`config.mk`:
```
export PLATFORM = asap7
export DESIGN_NAME = bm_prod_accum_flat
export DESIGN_NICKNAME = d
export VERILOG_FILES = /design/src/rtl/bm_prod_accum_if.sv /design/src/rtl/bm_prod_accum.sv /design/src/flat_wrapper.sv
export SDC_FILE = /design/constraint.sdc
export NUM_CORES = 1
export LEC_CHECK = 0
export ABC_AREA = 1
export BUFFER_PORTS_ARGS = -buffer_cell BUFx2_ASAP7_75t_R
export CAP_MARGIN = 20
export CORE_UTILIZATION = 45
export CORNER = WC
export CTS_CLUSTER_SIZE = 12
export DETAILED_ROUTE_END_ITERATION = 10
export GPL_ROUTABILITY_DRIVEN = 0
export GPL_TIMING_DRIVEN = 0
export PLACE_DENSITY = 0.73
export SLEW_MARGIN = 20
export SYNTH_ARGS = -nofsm -noshare
export SYNTH_HDL_FRONTEND = slang
export SYNTH_SLANG_ARGS = --single-unit
export TNS_END_PERCENT = 30
```
`constraint.sdc`:
```
# times in ps, capacitances in fF
create_clock -name clock -period 1405 [get_ports clock]
set_input_delay 70.25 -clock clock [delete_from_list [all_inputs] [get_ports clock]]
set_output_delay 70.25 -clock clock [all_outputs]
set_load 1 [all_outputs]
```
`src/rtl/bm_prod_accum_if.sv`:
```
`default_nettype none
// +--------------------------------------------------------------------------+
// | bm_prod_accum_if                                                         |
// | Product input stream and window-sum output stream of bm_prod_accum.      |
// | Rev 1.0                                                                  |
// +--------------------------------------------------------------------------+
interface bm_prod_accum_if #(
  parameter int IN_W  = 18,
  parameter int ACC_W = 24,
  parameter int CNT_W = 8
) ();
  logic [IN_W-1:0]  in_data;
  logic             in_valid;
  logic             in_ready;
  logic [CNT_W-1:0] len;
  logic [ACC_W-1:0] acc_out;
  logic             acc_valid;
  logic             acc_ready;
  logic             ovf;

  modport master (
    output in_data, in_valid, len, acc_ready,
    input  in_ready, acc_out, acc_valid, ovf
  );

  modport slave (
    input  in_data, in_valid, len, acc_ready,
    output in_ready, acc_out, acc_valid, ovf
  );
endinterface
`default_nettype wire

```
`src/rtl/bm_prod_accum.sv`:
```
`default_nettype none
// +--------------------------------------------------------------------------+
// | bm_prod_accum                                                            |
// | Sums a programmable-length window of product beats and presents the     |
// | sum on a one-entry valid/ready output register.                          |
// | Optional macro BM_PROD_ACCUM_SATURATE_EN: clamp on overflow, else wrap.  |
// | Rev 1.0                                                                  |
// +--------------------------------------------------------------------------+
module bm_prod_accum #(
  parameter int IN_W  = 18,
  parameter int ACC_W = 24,
  parameter int CNT_W = 8
) (
  input wire           clock,
  input wire           reset,
  bm_prod_accum_if.slave bus
);
  localparam int SUM_W = ACC_W + 1;

  typedef enum logic [1:0] {
    IDLE  = 2'd0,
    ACCUM = 2'd1,
    FULL  = 2'd2
  } state_t;

  state_t           state_q, state_d;
  logic [ACC_W-1:0] acc_q, acc_d;
  logic [ACC_W-1:0] acc_out_q, acc_out_d;
  logic [CNT_W-1:0] cnt_q, cnt_d;
  logic [CNT_W-1:0] len_q, len_d;
  logic             ovf_q, ovf_d;
  logic             in_ready_q, in_ready_d;
  logic             acc_valid_q, acc_valid_d;

  logic             w_in_xfer;
  logic             w_out_xfer;
  logic [SUM_W-1:0] w_sum;
  logic             w_carry;
  logic [CNT_W-1:0] w_cnt_inc;
  logic [CNT_W-1:0] w_len_eff;

  assign w_in_xfer  = bus.in_valid & in_ready_q;
  assign w_out_xfer = acc_valid_q & bus.acc_ready;
  assign w_sum      = SUM_W'(acc_q) + SUM_W'(bus.in_data);
  assign w_carry    = w_sum[ACC_W];
  assign w_cnt_inc  = cnt_q + CNT_W'(1);
  // A zero length would never terminate the window, so it means one beat.
  assign w_len_eff  = (bus.len == '0) ? CNT_W'(1) : bus.len;

  always_comb begin
    state_d   = state_q;
    acc_d     = acc_q;
    acc_out_d = acc_out_q;
    cnt_d     = cnt_q;
    len_d     = len_q;
    ovf_d     = ovf_q;

    unique case (state_q)
      IDLE: begin
        if (w_in_xfer) begin
          acc_d = ACC_W'(bus.in_data);
          cnt_d = CNT_W'(1);
          ovf_d = 1'b0;
          len_d = w_len_eff;
          if (w_len_eff == CNT_W'(1)) begin
            acc_out_d = ACC_W'(bus.in_data);
            state_d   = FULL;
          end else begin
            state_d = ACCUM;
          end
        end
      end
      ACCUM: begin
        if (w_in_xfer) begin
`ifdef BM_PROD_ACCUM_SATURATE_EN
          acc_d = (w_carry | ovf_q) ? {ACC_W{1'b1}} : w_sum[ACC_W-1:0];
`else
          acc_d = w_sum[ACC_W-1:0];
`endif
          cnt_d = w_cnt_inc;
          ovf_d = ovf_q | w_carry;
          if (w_cnt_inc == len_q) begin
            acc_out_d = acc_d;
            state_d   = FULL;
          end
        end
      end
      FULL: begin
        // No bypass: the next window's first beat waits one cycle after the drain.
        if (w_out_xfer) begin
          state_d = IDLE;
        end
      end
      default: begin
        state_d = IDLE;
      end
    endcase

    in_ready_d  = (state_d != FULL);
    acc_valid_d = (state_d == FULL);
  end

  always_ff @(posedge clock) begin
    if (reset) begin
      state_q     <= IDLE;
      acc_q       <= '0;
      acc_out_q   <= '0;
      cnt_q       <= '0;
      len_q       <= '0;
      ovf_q       <= 1'b0;
      in_ready_q  <= 1'b1;
      acc_valid_q <= 1'b0;
    end else begin
      state_q     <= state_d;
      acc_q       <= acc_d;
      acc_out_q   <= acc_out_d;
      cnt_q       <= cnt_d;
      len_q       <= len_d;
      ovf_q       <= ovf_d;
      in_ready_q  <= in_ready_d;
      acc_valid_q <= acc_valid_d;
    end
  end

  assign bus.in_ready  = in_ready_q;
  assign bus.acc_valid = acc_valid_q;
  assign bus.acc_out   = acc_out_q;
  assign bus.ovf       = ovf_q;
endmodule
`default_nettype wire

```
`src/flat_wrapper.sv`:
```
// flat-port wrapper written by rule: the top's interface ports become plain ports
module bm_prod_accum_flat 
#(
  parameter int IN_W  = 18,
  parameter int ACC_W = 24,
  parameter int CNT_W = 8
)
  (clock, reset, bus_in_data, bus_in_valid, bus_len, bus_acc_ready, bus_in_ready, bus_acc_out, bus_acc_valid, bus_ovf);
  bm_prod_accum_if #(.IN_W(IN_W), .ACC_W(ACC_W), .CNT_W(CNT_W)) bus_i ();
  input wire clock;
  input wire reset;
  input wire logic [$bits(bus_i.in_data)-1:0] bus_in_data;
  input wire logic [$bits(bus_i.in_valid)-1:0] bus_in_valid;
  input wire logic [$bits(bus_i.len)-1:0] bus_len;
  input wire logic [$bits(bus_i.acc_ready)-1:0] bus_acc_ready;
  output wire logic [$bits(bus_i.in_ready)-1:0] bus_in_ready;
  output wire logic [$bits(bus_i.acc_out)-1:0] bus_acc_out;
  output wire logic [$bits(bus_i.acc_valid)-1:0] bus_acc_valid;
  output wire logic [$bits(bus_i.ovf)-1:0] bus_ovf;
  assign bus_i.in_data = bus_in_data;
  assign bus_i.in_valid = bus_in_valid;
  assign bus_i.len = bus_len;
  assign bus_i.acc_ready = bus_acc_ready;
  assign bus_in_ready = bus_i.in_ready;
  assign bus_acc_out = bus_i.acc_out;
  assign bus_acc_valid = bus_i.acc_valid;
  assign bus_ovf = bus_i.ovf;
  bm_prod_accum #(.IN_W(IN_W), .ACC_W(ACC_W), .CNT_W(CNT_W)) u_core (.clock(clock), .reset(reset), .bus(bus_i));
endmodule
```
==> results.md, run 1 <==
* Placed cell area at about 85 µm²
* Clk_skew at 7.585 ps
* Worst setup EP type: register
* LEAKAGE at 996.0 nW
* R2r startpoint: u_core.cnt_q[0]
* Area leader, netlist: DFFHQNx1
* Post-synthesis cell type count at 35
* Num CTS Buffers at 9
* Synthesis-stage register bit count at 68
* Min Clock Period, post-route at slightly below 600 ps
* Commonest non-fill, non-tap cell in the layout: INVx1
* Die height at about 15 µm
* WS Path Type: reg2reg
* H-tree depth at 3
* Area of the core at 170.8 µm²
* Hold crit path type: in2reg
* Area contributors post-synth: DFFHQNx1, AOI21x1, NOR2x1
* Max Cap Viol at 0
* Post-synthesis cell area at 78.46 µm²
* I/O pins at 57
* Drt first pass iters at 3
* Fin cells at around 840
* Cts hold-fix bufs at 1
* End-of-flow core utilization at 51.37%
* Reg clk slew, reported paths at around 39 ps
* WL final at around 1600 µm
* Top cell type's share of synthesized area at roughly a quarter
* DP Wirelength at 1292 µm
* Initial Utilization at a little under half
* Worst Hold Depth at 2
* Slew margin rel. at 55.93%
* Die width at 15.20 µm
* Clock Tree Buf Depth at 2
* Critical Path Source Type: register
* # Post-CTS Setup Buffers at 0
* CTS root buffer: BUFx4
* Ratio of cells with drive above 1 in the final layout at between 30% and 40%
* Nets@finish at 765
* Post-route DRC violation count at 0
* Max Slew Vio Count at 0
* IO Port Bufs at 55
* CTS tree: built
* Ys Warns at 1
* Setup Viol. Count Final at 0
* Avg Cell Area, Syn at 0.1178 µm²
* Fill count at between 800 and 900
* P&R area growth vs syn at 11.82%
* R2r worst-path depth at 11
* Peak VDD IR at roughly 0.6 mV
* Status: finished clean
* Syn Nets at 697
* First-pass GRT wire length at approximately 2600 µm
* Post-synthesis sequential area ratio at 25.27%
* Worst endpoint required time at 1478 ps
* Most frequent cells in the layout: INVx1, NOR2x1, BUFx2, NAND2x1, AOI21x1
* Die area at around 230 µm²
* Setup TNS Final at 0 ps
* Total GRT Usage at 8.720%
* Vias in the first global route at 5,494
* Post-Syn Instances at 666
* R2r endpoint: u_core.bus.acc_out[14]
* Routed vias/inst at 6.747
* # placed instances at ~820
* Initial drt markers at around 70
* PD cells at about 1600 mW/mm²
* N_diodes at 0
* GR Overflow Total at 0
* Worst-Skew Late Latency at 96 ps
* RSZ-0062 raised after global routing: no
* Hold Fails Final Rpt at 0
* Final instance area at a little under 90 µm²
* Routed len/inst at approximately 1.9 µm
* Pin count of the biggest net entering global routing at 14
* Worst Path Arrival at 650 ps
* Number of core rows at 48
* Reg2Reg Setup Slack at 828 ps
* Clock Sinks at 68
* Vias at 5,634
* Antenna Violating Nets Remaining at 0
* Final period utilization at approximately two fifths
* # resized after CTS at 0
* Worst Hold End: u_core.len_q[6]
* Crit-path max FO at 10
* Worst Max-Slew Pin Slew at 141.0 ps
* FMAX at 1733 MHz
* Hold_sp: bus_len[6]
## stage by stage
step | setup WS [ps] | power [mW] | hold slack, ps
2_1_floorplan | 877.1 | 0.09535 | 80.56
3_3_place_gp | 834.7 | 0.1027 | 84.21
3_5_place_dp | 830.9 | 0.1032 | 85.21
4_1_cts | 822.9 | 0.1436 | 2.451
5_1_grt | 798.5 | 0.1475 | 0.01806
6_report | 828.0 | 0.1431 | 8.965
## cell families (layout without fill, tap and decap cells)
logic type | Yosys count | count (layout) | share of synthesized area, %
compound gates | 206 | 206 | 29.55
flops | 68 | 68 | 25.27
buf+inv | 127 | 200 | 8.214
simple gates | 220 | 220 | 27.69
fa+ha+maj | 2 | 2 | 0.4274
xor+xnor | 43 | 43 | 8.846
## critical path, cell delays in order, from the launching register on
cell	delay, ps
DFFHQNx1	118
NOR2x2	54
NAND3x2	45
NOR3x2	42
NAND2x1	46
NAND3x1	24
AOI21x1	23
NAND2x1	23
AOI21x1	64
BUFx6f	62
NOR2x1	29
NOR2x2	17
## flip-flops by register name, summed over array words and instances, names as in the netlist
name / flops
u_core.state_q: 2
u_core.bus.ovf: 1
u_core.bus.in_ready: 1
u_core.cnt_q: 8
u_core.len_q: 8
u_core.acc_q: 24
u_core.bus.acc_out: 24
## layout make-up
class / count / area (µm²) / area share, %
inverter: 103 / 4.520 / 5.152
timing repair buffer: 57 / 4.155 / 4.737
sequential: 68 / 19.83 / 22.60
buffer: 24 / 1.925 / 2.194
multi-input combinational: 471 / 52.18 / 59.48
clock buffer: 12 / 1.910 / 2.177
tap: 96 / 2.799 / 3.191
clock inverter: 4 / 0.4082 / 0.4653
## layer usage
| layer | wire [µm] | vias to the layer above | part of all wire, % | global-route usage (%) |
|---|---|---|---|---|
| M5 | 46 | 0 | 2.9 | 2.431 |
| M1 | - | 2263 | - | - |
| M6 | 0 | 0 | 0 | 0 |
| M2 | 611 | 3078 | 38 | 18.69 |
| M7 | 0 | - | 0 | 0 |
| M3 | 812 | 249 | 51 | 18.37 |
| M4 | 128 | 44 | 8.0 | 2.731 |
## cell usage after synthesis
master    instances
NOR3x2            1
XOR2x2           28
AO22x1            8
OA211x2           4
OR5x1             1
XOR2x1            3
OR3x1             1
XNOR2x2          12
AOI221x1          1
AOI21x1          73
NAND2x2           3
AO32x1            3
NAND3x2           2
OAI22x1           3
OR2x2             2
FAx1              1
NAND3x1           9
AOI22x1           4
NOR2x2           12
BUFx6f            2
MAJx2             1
OAI21x1          37
AO21x1           13
NOR2x1           84
INVx2             1
DFFHQNx1         68
AND3x1            5
NAND2x1          77
OR4x1             1
BUFx2            20
NOR3x1            4
INVx1           102
OA21x2           60
AND2x2           18
BUFx3             2
## worst max path at each step
stage | startpoint | endpoint | slack (ps) | cells past startpoint
5_1_grt | u_core.cnt_q[0] | u_core.bus.acc_out[14] | 798 | 11
6_report | u_core.cnt_q[0] | u_core.bus.acc_out[14] | 828 | 11
4_1_cts | u_core.cnt_q[0] | u_core.bus.acc_out[14] | 823 | 11
2_1_floorplan | u_core.cnt_q[0] | u_core.bus.acc_out[11] | 877 | 12
3_5_place_dp | u_core.cnt_q[0] | u_core.bus.acc_out[14] | 831 | 11
3_3_place_gp | u_core.cnt_q[0] | u_core.bus.acc_out[14] | 835 | 12
## where the power goes
part	leakage, nW	switching, mW	internal (mW)
logic	768	0.0282	0.0210
registers	185	0.00217	0.0494
clock network	43.6	0.0187	0.0226
No activity file was read; power rests on OpenSTA's default activity.
==> inputs of run 2 (changes only) <==
==> constraint.sdc (replaced) <==
# times in ps, capacitances in fF
create_clock -name clock -period 550 [get_ports clock]
set_input_delay 27.5 -clock clock [delete_from_list [all_inputs] [get_ports clock]]
set_output_delay 27.5 -clock clock [all_outputs]
set_load 1 [all_outputs]
==> results.md, run 2 (synthesized netlist as in run 1, its figures left out) <==
* Status: finished clean
* Placed cell area at 85.26 µm² (unchanged)
* Num CTS Buffers at 9 (unchanged)
* Psw at 0.1263 mW (+160%)
* GR Overflow Total at 0 (unchanged)
* Drt first pass iters at 3 (unchanged)
* Crit path to: u_core.bus.acc_out[15]
* Most frequent cells in the layout: INVx1, BUFx2, NOR2x1, NAND2x1, AOI21x1
* Routed len/inst at 1.896 µm (-0.92%)
* Net Sw Frac at 34.42% (+0.15 points)
* Clock Tree Buf Depth at 2 (unchanged)
* Clk_skew at 7.840 ps (+0.2555 ps)
* Final instance area at 89.51 µm² (+2.0%)
* I/O pins at 57 (unchanged)
* Initial drt markers at 53 (-23%)
* N_diodes at 0 (unchanged)
* Routed vias/inst at 6.667 (-1.2%)
* Initial Utilization at 45.94% (unchanged)
* Commonest non-fill, non-tap cell in the layout: INVx1
* Comb power frac at 35.3% (+0.4 points)
* CTS tree: built
* WS Path Type: reg2reg
* R2r startpoint: u_core.cnt_q[1]
* Sequential share of power at 35.9% (-0.2 points)
* Die area at 231.1 µm² (unchanged)
* FMAX at 1899 MHz (+9.6%)
* P_int at 0.2397 mW (+160%)
* PD cells at 4100 mW/mm² (+150%)
* RSZ-0062 raised after global routing: no
* Hold Fails Final Rpt at 0 (unchanged)
* Reg clk slew, reported paths at 40 ps (about the same)
* Area of the core at 170.8 µm² (unchanged)
* Hold crit path type: in2reg
* Peak VDD IR at 1.547 mV (+160%)
* Worst Path Arrival at 597 ps (-54 ps)
* P&R area growth vs syn at 14.09%
* Die height at 15.20 µm (unchanged)
* First-pass GRT wire length at 2613 µm (+1.6%)
* WL final at 1625 µm (+1.7%)
* CTS root buffer: BUFx4
* Max Slew Vio Count at 0 (unchanged)
* Max Cap Viol at 0 (unchanged)
* Reg2Reg Setup Slack at 24 ps (-804 ps)
* R2r endpoint: u_core.bus.acc_out[15]
* Worst Hold Margin at 4.673 ps (-4.292 ps)
* Worst Max-Slew Pin Slew at 139.0 ps (-2.074 ps)
* Setup Viol. Count Final at 0 (unchanged)
* Final period utilization at 95.72% (+55 points)
* Number of core rows at 48 (unchanged)
* DP Wirelength at 1292 µm (unchanged)
* H-tree depth at 3 (unchanged)
* IO Port Bufs at 55 (unchanged)
* LEAKAGE at 1023 nW (+2.7%)
* Crit-path max FO at 10 (unchanged)
* Clock Power Share at 28.9% (about the same)
* Slew margin rel. at 56.58% (+0.65 points)
* Min Clock Period, post-route at 526.5 ps (-50.56 ps)
* R2r worst-path depth at 12 (+1)
* Overall power at 0.3670 mW (+160%)
* Ratio of cells with drive above 1 in the final layout at 34.69% (+2.1 points)
* Vias at 5,714 (+1.4%)
* Pin count of the biggest net entering global routing at 14 (unchanged)
* Antenna Violating Nets Remaining at 0 (unchanged)
* Critical Path Source Type: register
* Worst-Skew Late Latency at 96 ps (about the same)
* Worst endpoint required time at 620 ps (-858 ps)
* Nets@finish at 787 (+2.9%)
* Clock Sinks at 68 (unchanged)
* Critical Path Start: u_core.cnt_q[1]
* Vias in the first global route at 5,592 (+1.8%)
* Worst setup EP type: register
* Die width at 15.20 µm (unchanged)
* Post-route DRC violation count at 0 (unchanged)
* Total GRT Usage at 8.841% (+0.12 points)
==> run 2: changes by cell type in the layout (fill, tap and decap cells not counted), sizes merged <==
cell	change
BUF	+22
==> run 2: routing by layer <==
metal | up-vias | routed length, µm | track usage (%)
M7 | - | 0 | 0
M2 | 3105 | 617 | 18.87
M1 | 2307 | - | -
M6 | 0 | 0 | 0
M3 | 256 | 833 | 18.85
M5 | 0 | 44 | 2.395
M4 | 46 | 129 | 2.645
==> run 2: cell type report <==
class / count / area [µm²]
Multi-Input combinational cell: 471 / 52.24
Timing Repair Buffer: 79 / 5.788
Tap cell: 96 / 2.799
Buffer: 24 / 2.012
Fill cell: 880 / 81.25
Clock inverter: 4 / 0.4082
Inverter: 103 / 4.520
Clock buffer: 12 / 1.910
Sequential cell: 68 / 19.83
==> run 2: how the worst min path moves through the flow <==
stage	startpoint	end	slack, ps	cells past startpoint
final	reset	u_core.bus.acc_out[23]	5	4
after global routing	bus_in_data[16]	u_core.acc_q[16]	2	4
after CTS	bus_len[2]	u_core.len_q[2]	3	3
after detailed placement	reset	u_core.bus.acc_out[23]	62	2
after global placement	reset	u_core.bus.acc_out[23]	61	2
after floorplan	bus_len[5]	u_core.len_q[5]	38	2
==> run 2: through the flow <==
stage / setup TNS (ps) / setup WS [ps] / utilization (%) / std cells
after global routing: 0 / 2.735 / 52.42 / 857
final: 0 / 23.54 / 52.42 / 857
after global placement: -241.0 / -20.34 / 49.93 / 817
after floorplan: 0 / 22.12 / - / 666
after CTS: 0 / 3.932 / 52.16 / 853
after detailed placement: -346.5 / -24.14 / 49.93 / 817
==> run 2: worst max-delay path, cell delays in order (launching register included) <==
cell and delay (ps):
DFFHQNx1 102, NOR2x2 43, NAND2x2 25, NOR2x1 40, NAND3x2 39, NAND2x2 32, AOI21x1 21, OAI21x1 25
OAI21x1 27, NAND2x2 47, BUFx4f 52, NAND2x1 22, AOI21x1 18
==> run 2: power by group through the flow <==
| stage | clock (mW) | combinational, mW | sequential (mW) |
|---|---|---|---|
| after floorplan | 0 | 0.106 | 0.136 |
| after global placement | 0 | 0.125 | 0.136 |
| after detailed placement | 0 | 0.126 | 0.136 |
| after CTS | 0.107 | 0.129 | 0.132 |
| after global routing | 0.110 | 0.136 | 0.132 |
| final | 0.106 | 0.129 | 0.132 |
==> run 2: timing repair <==
| item | CTS | global route |
|---|---|---|
| endpoints found under the setup margin | 23 | 20 |
| setup buffers | 5 | 2 |
| gates resized for setup | 0 | 4 |
| gates cloned | 0 | 0 |
| endpoints found under the hold margin | 9 | 2 |
| hold buffers | 15 | 2 |
| pin swaps | 0 | 1 |
==> inputs of run 3 (changes only) <==
--- a/config.mk
+++ b/config.mk
@@ -5,16 +5,15 @@
 export SDC_FILE = /design/constraint.sdc
 export NUM_CORES = 1
 export LEC_CHECK = 0
-export ABC_AREA = 1
 export BUFFER_PORTS_ARGS = -buffer_cell BUFx2_ASAP7_75t_R
 export CAP_MARGIN = 20
-export CORE_UTILIZATION = 45
+export CORE_UTILIZATION = 35
 export CORNER = WC
 export CTS_CLUSTER_SIZE = 12
 export DETAILED_ROUTE_END_ITERATION = 10
 export GPL_ROUTABILITY_DRIVEN = 0
 export GPL_TIMING_DRIVEN = 0
-export PLACE_DENSITY = 0.73
+export PLACE_DENSITY = 0.62
 export SLEW_MARGIN = 20
 export SYNTH_ARGS = -nofsm -noshare
 export SYNTH_HDL_FRONTEND = slang
==> results.md, run 3 <==
* Num CTS Buffers at 9 (unchanged)
* N_diodes at 0 (unchanged)
* Most frequent cells in the layout: BUFx2, INVx1, DFFHQNx1, OA211x2, XNOR2x2
* GR Overflow Total at 0 (unchanged)
* LEAKAGE at 1126 nW (+10%)
* Post-route DRC violation count at 0 (unchanged)
* Total GRT Usage at 7.765% (-1.1 points)
* P&R area growth vs syn at 14.05% (about the same)
* DP Wirelength at 1353 µm (+4.7%)
* Number of core rows at 54 (+13%)
* Reg clk slew, reported paths at 34 ps (-6 ps)
* Area leader, netlist: DFFHQNx1
* Top delay family on crit path: simple AND/OR/NAND/NOR gates
* Die height at 16.67 µm (+9.7%)
* Fill count at 1,095 (+24%)
* Top cell type's share of synthesized area at 26.31% (+1.0 points)
* Critical Path Source Type: register
* Most used DFF post-synth: DFFHQNx1
* Clock Tree Buf Depth at 2 (unchanged)
* Hold crit path type: in2reg
* Async set-reset flop share out of synthesis at 0% (unchanged)
* Clk_skew at 6.389 ps (-1.452 ps)
* Most frequent cell after synthesis: INVx1
* PD cells at 4177 mW/mm² (+1.9%)
* Worst endpoint required time at 626 ps (+6 ps)
* Routed vias/inst at 6.972 (+4.6%)
* Slowest CP cell: DFFHQNx1
* CTS tree: built
* Min Clock Period, post-route at 595.1 ps (+68.61 ps)
* Setup Viol. Count Final at 39 (+39)
* Post-synthesis sequential area ratio at 26.31% (+1.0 points)
* Clock Sinks at 68 (unchanged)
* Crit path buf inv count at 2 (+1)
* Final instance area at 85.95 µm² (-4.0%)
* Worst Hold Depth at 3 (-1)
* Initial drt markers at 97 (+83%)
* Synth top cells by count: INVx1, DFFHQNx1, BUFx2
* Post-synthesis cell type count at 40 (+14%)
* Worst-Skew Late Latency at 95 ps (about the same)
* Initial Utilization at 35.32% (-11 points)
* Die area at 278.0 µm² (+20%)
* Area contributors post-synth: DFFHQNx1, XNOR2x2, OA211x2
* Final period utilization at 108.2% (+12 points)
* Ratio of cells with drive above 1 in the final layout at 50.00% (+15 points)
* Worst path max stage delay at 87 ps (-16 ps)
* IO Port Bufs at 54 (-1.8%)
* Status: complete, but fails checks
* Post-synthesis cell area at 75.36 µm² (-3.9%)
* Synthesis-stage register bit count at 68 (unchanged)
* Nets@finish at 742 (-5.7%)
* Peak VDD IR at 1.165 mV (-25%)
* R2r worst-path depth at 12 (unchanged)
* Crit-path max FO at 4 (-6)
* Syn Nets at 666 (-4.4%)
* Worst setup margin at -45.07 ps (-68.61 ps)
* Antenna Violating Nets Remaining at 0 (unchanged)
* Worst Max-Slew Pin Slew at 143.1 ps (+4.100 ps)
* CTS root buffer: BUFx4
* Violated checks: setup timing
* Worst Path Arrival at 671 ps (+74 ps)
* Worst setup EP type: register
* Slew margin rel. at 55.30% (-1.3 points)
* WL final at 1778 µm (+9.4%)
* RSZ-0062 raised after global routing: yes
* Die width at 16.67 µm (+9.7%)
* I/O pins at 57 (unchanged)
* Max Cap Viol at 0 (unchanged)
* Area of the core at 213.4 µm² (+25%)
* Hold Fails Final Rpt at 0 (unchanged)
* Drt first pass iters at 5 (+2)
* First-pass GRT wire length at 2736 µm (+4.7%)
* Ys Warns at 1 (unchanged)
* Pin count of the biggest net entering global routing at 12 (-2)
* WS Path Type: reg2reg
* Worst Hold Margin at 3.786 ps (-0.8872 ps)
* Placed cell area at 82.52 µm² (-3.2%)
* WP depth at 12 (unchanged)
* Overall power at 0.3590 mW (-2.2%)
* Max Slew Vio Count at 0 (unchanged)
* End-of-flow core utilization at 40.28% (-12 points)
* Commonest non-fill, non-tap cell in the layout: BUFx2
* Post-Syn Instances at 635 (-4.7%)
* Reg area at 19.83 µm² (unchanged)
* Vias at 5,745 (+0.54%)
* Worst-path cell chain: INVx1, AND2x2, FAx1, INVx1, MAJx2, AO221x2, AND4x1, OR3x1, OR3x1, AO21x1, XNOR2x2, OA211x2
* Vias in the first global route at 5,344 (-4.4%)
* FMAX at 1680 MHz (-12%)
* Avg Cell Area, Syn at 0.1187 µm² (+0.75%)
* Area of the multi-input gates at 47.01 µm² (-10%)
* H-tree depth at 3 (unchanged)
* Routed len/inst at 2.158 µm (+14%)
==> run 3: final cells by class <==
| type | count | share of cell area (%) |
|---|---|---|
| inverters | 77 | 3.969 |
| multi-input cells | 422 | 54.69 |
| plain buffers | 61 | 5.768 |
| well taps | 108 | 3.664 |
| repair buffers | 72 | 6.344 |
| flip-flops and latches | 68 | 23.07 |
| clock inverters | 1 | 0.08482 |
| clock buffers | 15 | 2.409 |
==> run 3: what timing repair did <==
| item | 4_1_cts | 5_1_grt |
|---|---|---|
| setup endpoints to repair | 39 | 40 |
| endpoints found under the hold margin | 3 | 0 |
| pin swaps | 39 | 18 |
| resized for setup | 17 | 2 |
| hold buffers | 2 | 0 |
| cloned | 1 | 0 |
| setup buffers | 12 | 3 |
==> run 3: stage by stage <==
| stage | cells | worst slack (ps) | TNS (ps) |
|---|---|---|---|
| final | 824 | -45.07 | -950.9 |
| after global routing | 824 | -61.55 | -1544 |
| after CTS | 822 | -56.24 | -998.3 |
| after global placement | 797 | -97.09 | -2002 |
| after detailed placement | 797 | -98.14 | -2041 |
| after floorplan | 635 | -59.91 | -565.9 |
==> run 3: layer usage <==
metal  wire (µm)  global-route usage [%]  vias to the layer above
M7             0                       0                        -
M6             0                       0                        0
M5            51                   2.135                        0
M4           124                   1.962                       49
M3           873                   15.85                      266
M2           729                   17.70                     3126
M1             -                       -                     2304
==> run 3: path summary, 6_finish.rpt <==
check / start / end / slack, ps
hold reg to reg: u_core.bus.acc_out[17] / u_core.bus.acc_out[17] / 91
setup reg to reg: u_core.acc_q[0] / u_core.bus.acc_out[16] / -45
hold / removal: bus_in_data[10] / u_core.acc_q[10] / 4
setup / recovery: u_core.acc_q[0] / u_core.bus.acc_out[16] / -45
==> run 3: power breakdown <==
group          switching, mW  internal [mW]
clock                 0.0434         0.0562
combinational         0.0593         0.0650
sequential           0.00696          0.127
total                  0.110          0.248
==> run 3: kinds of logic (layout without fill, tap and decap cells) <==
kind of cell / after synthesis / after routing / synth area share [%]
and+or+nand+nor: 194 / 194 / 23.74
buffers and inverters: 145 / 226 / 11.34
adders and majority gates: 7 / 7 / 1.316
DFF: 68 / 68 / 26.31
AOI/OAI and AO/OA: 173 / 173 / 27.05
xor gates and xnor gates: 48 / 48 / 10.25
==> run 3: worst reg2reg max path, stage by stage (launching register included) <==
cell	delay, ps
DFFHQNx1	87
INVx1	21
AND2x2	36
FAx1	41
INVx1	26
MAJx2	47
AO221x2	64
AND4x1	30
OR3x1	57
OR3x1	50
AO21x1	35
XNOR2x2	46
OA211x2	38
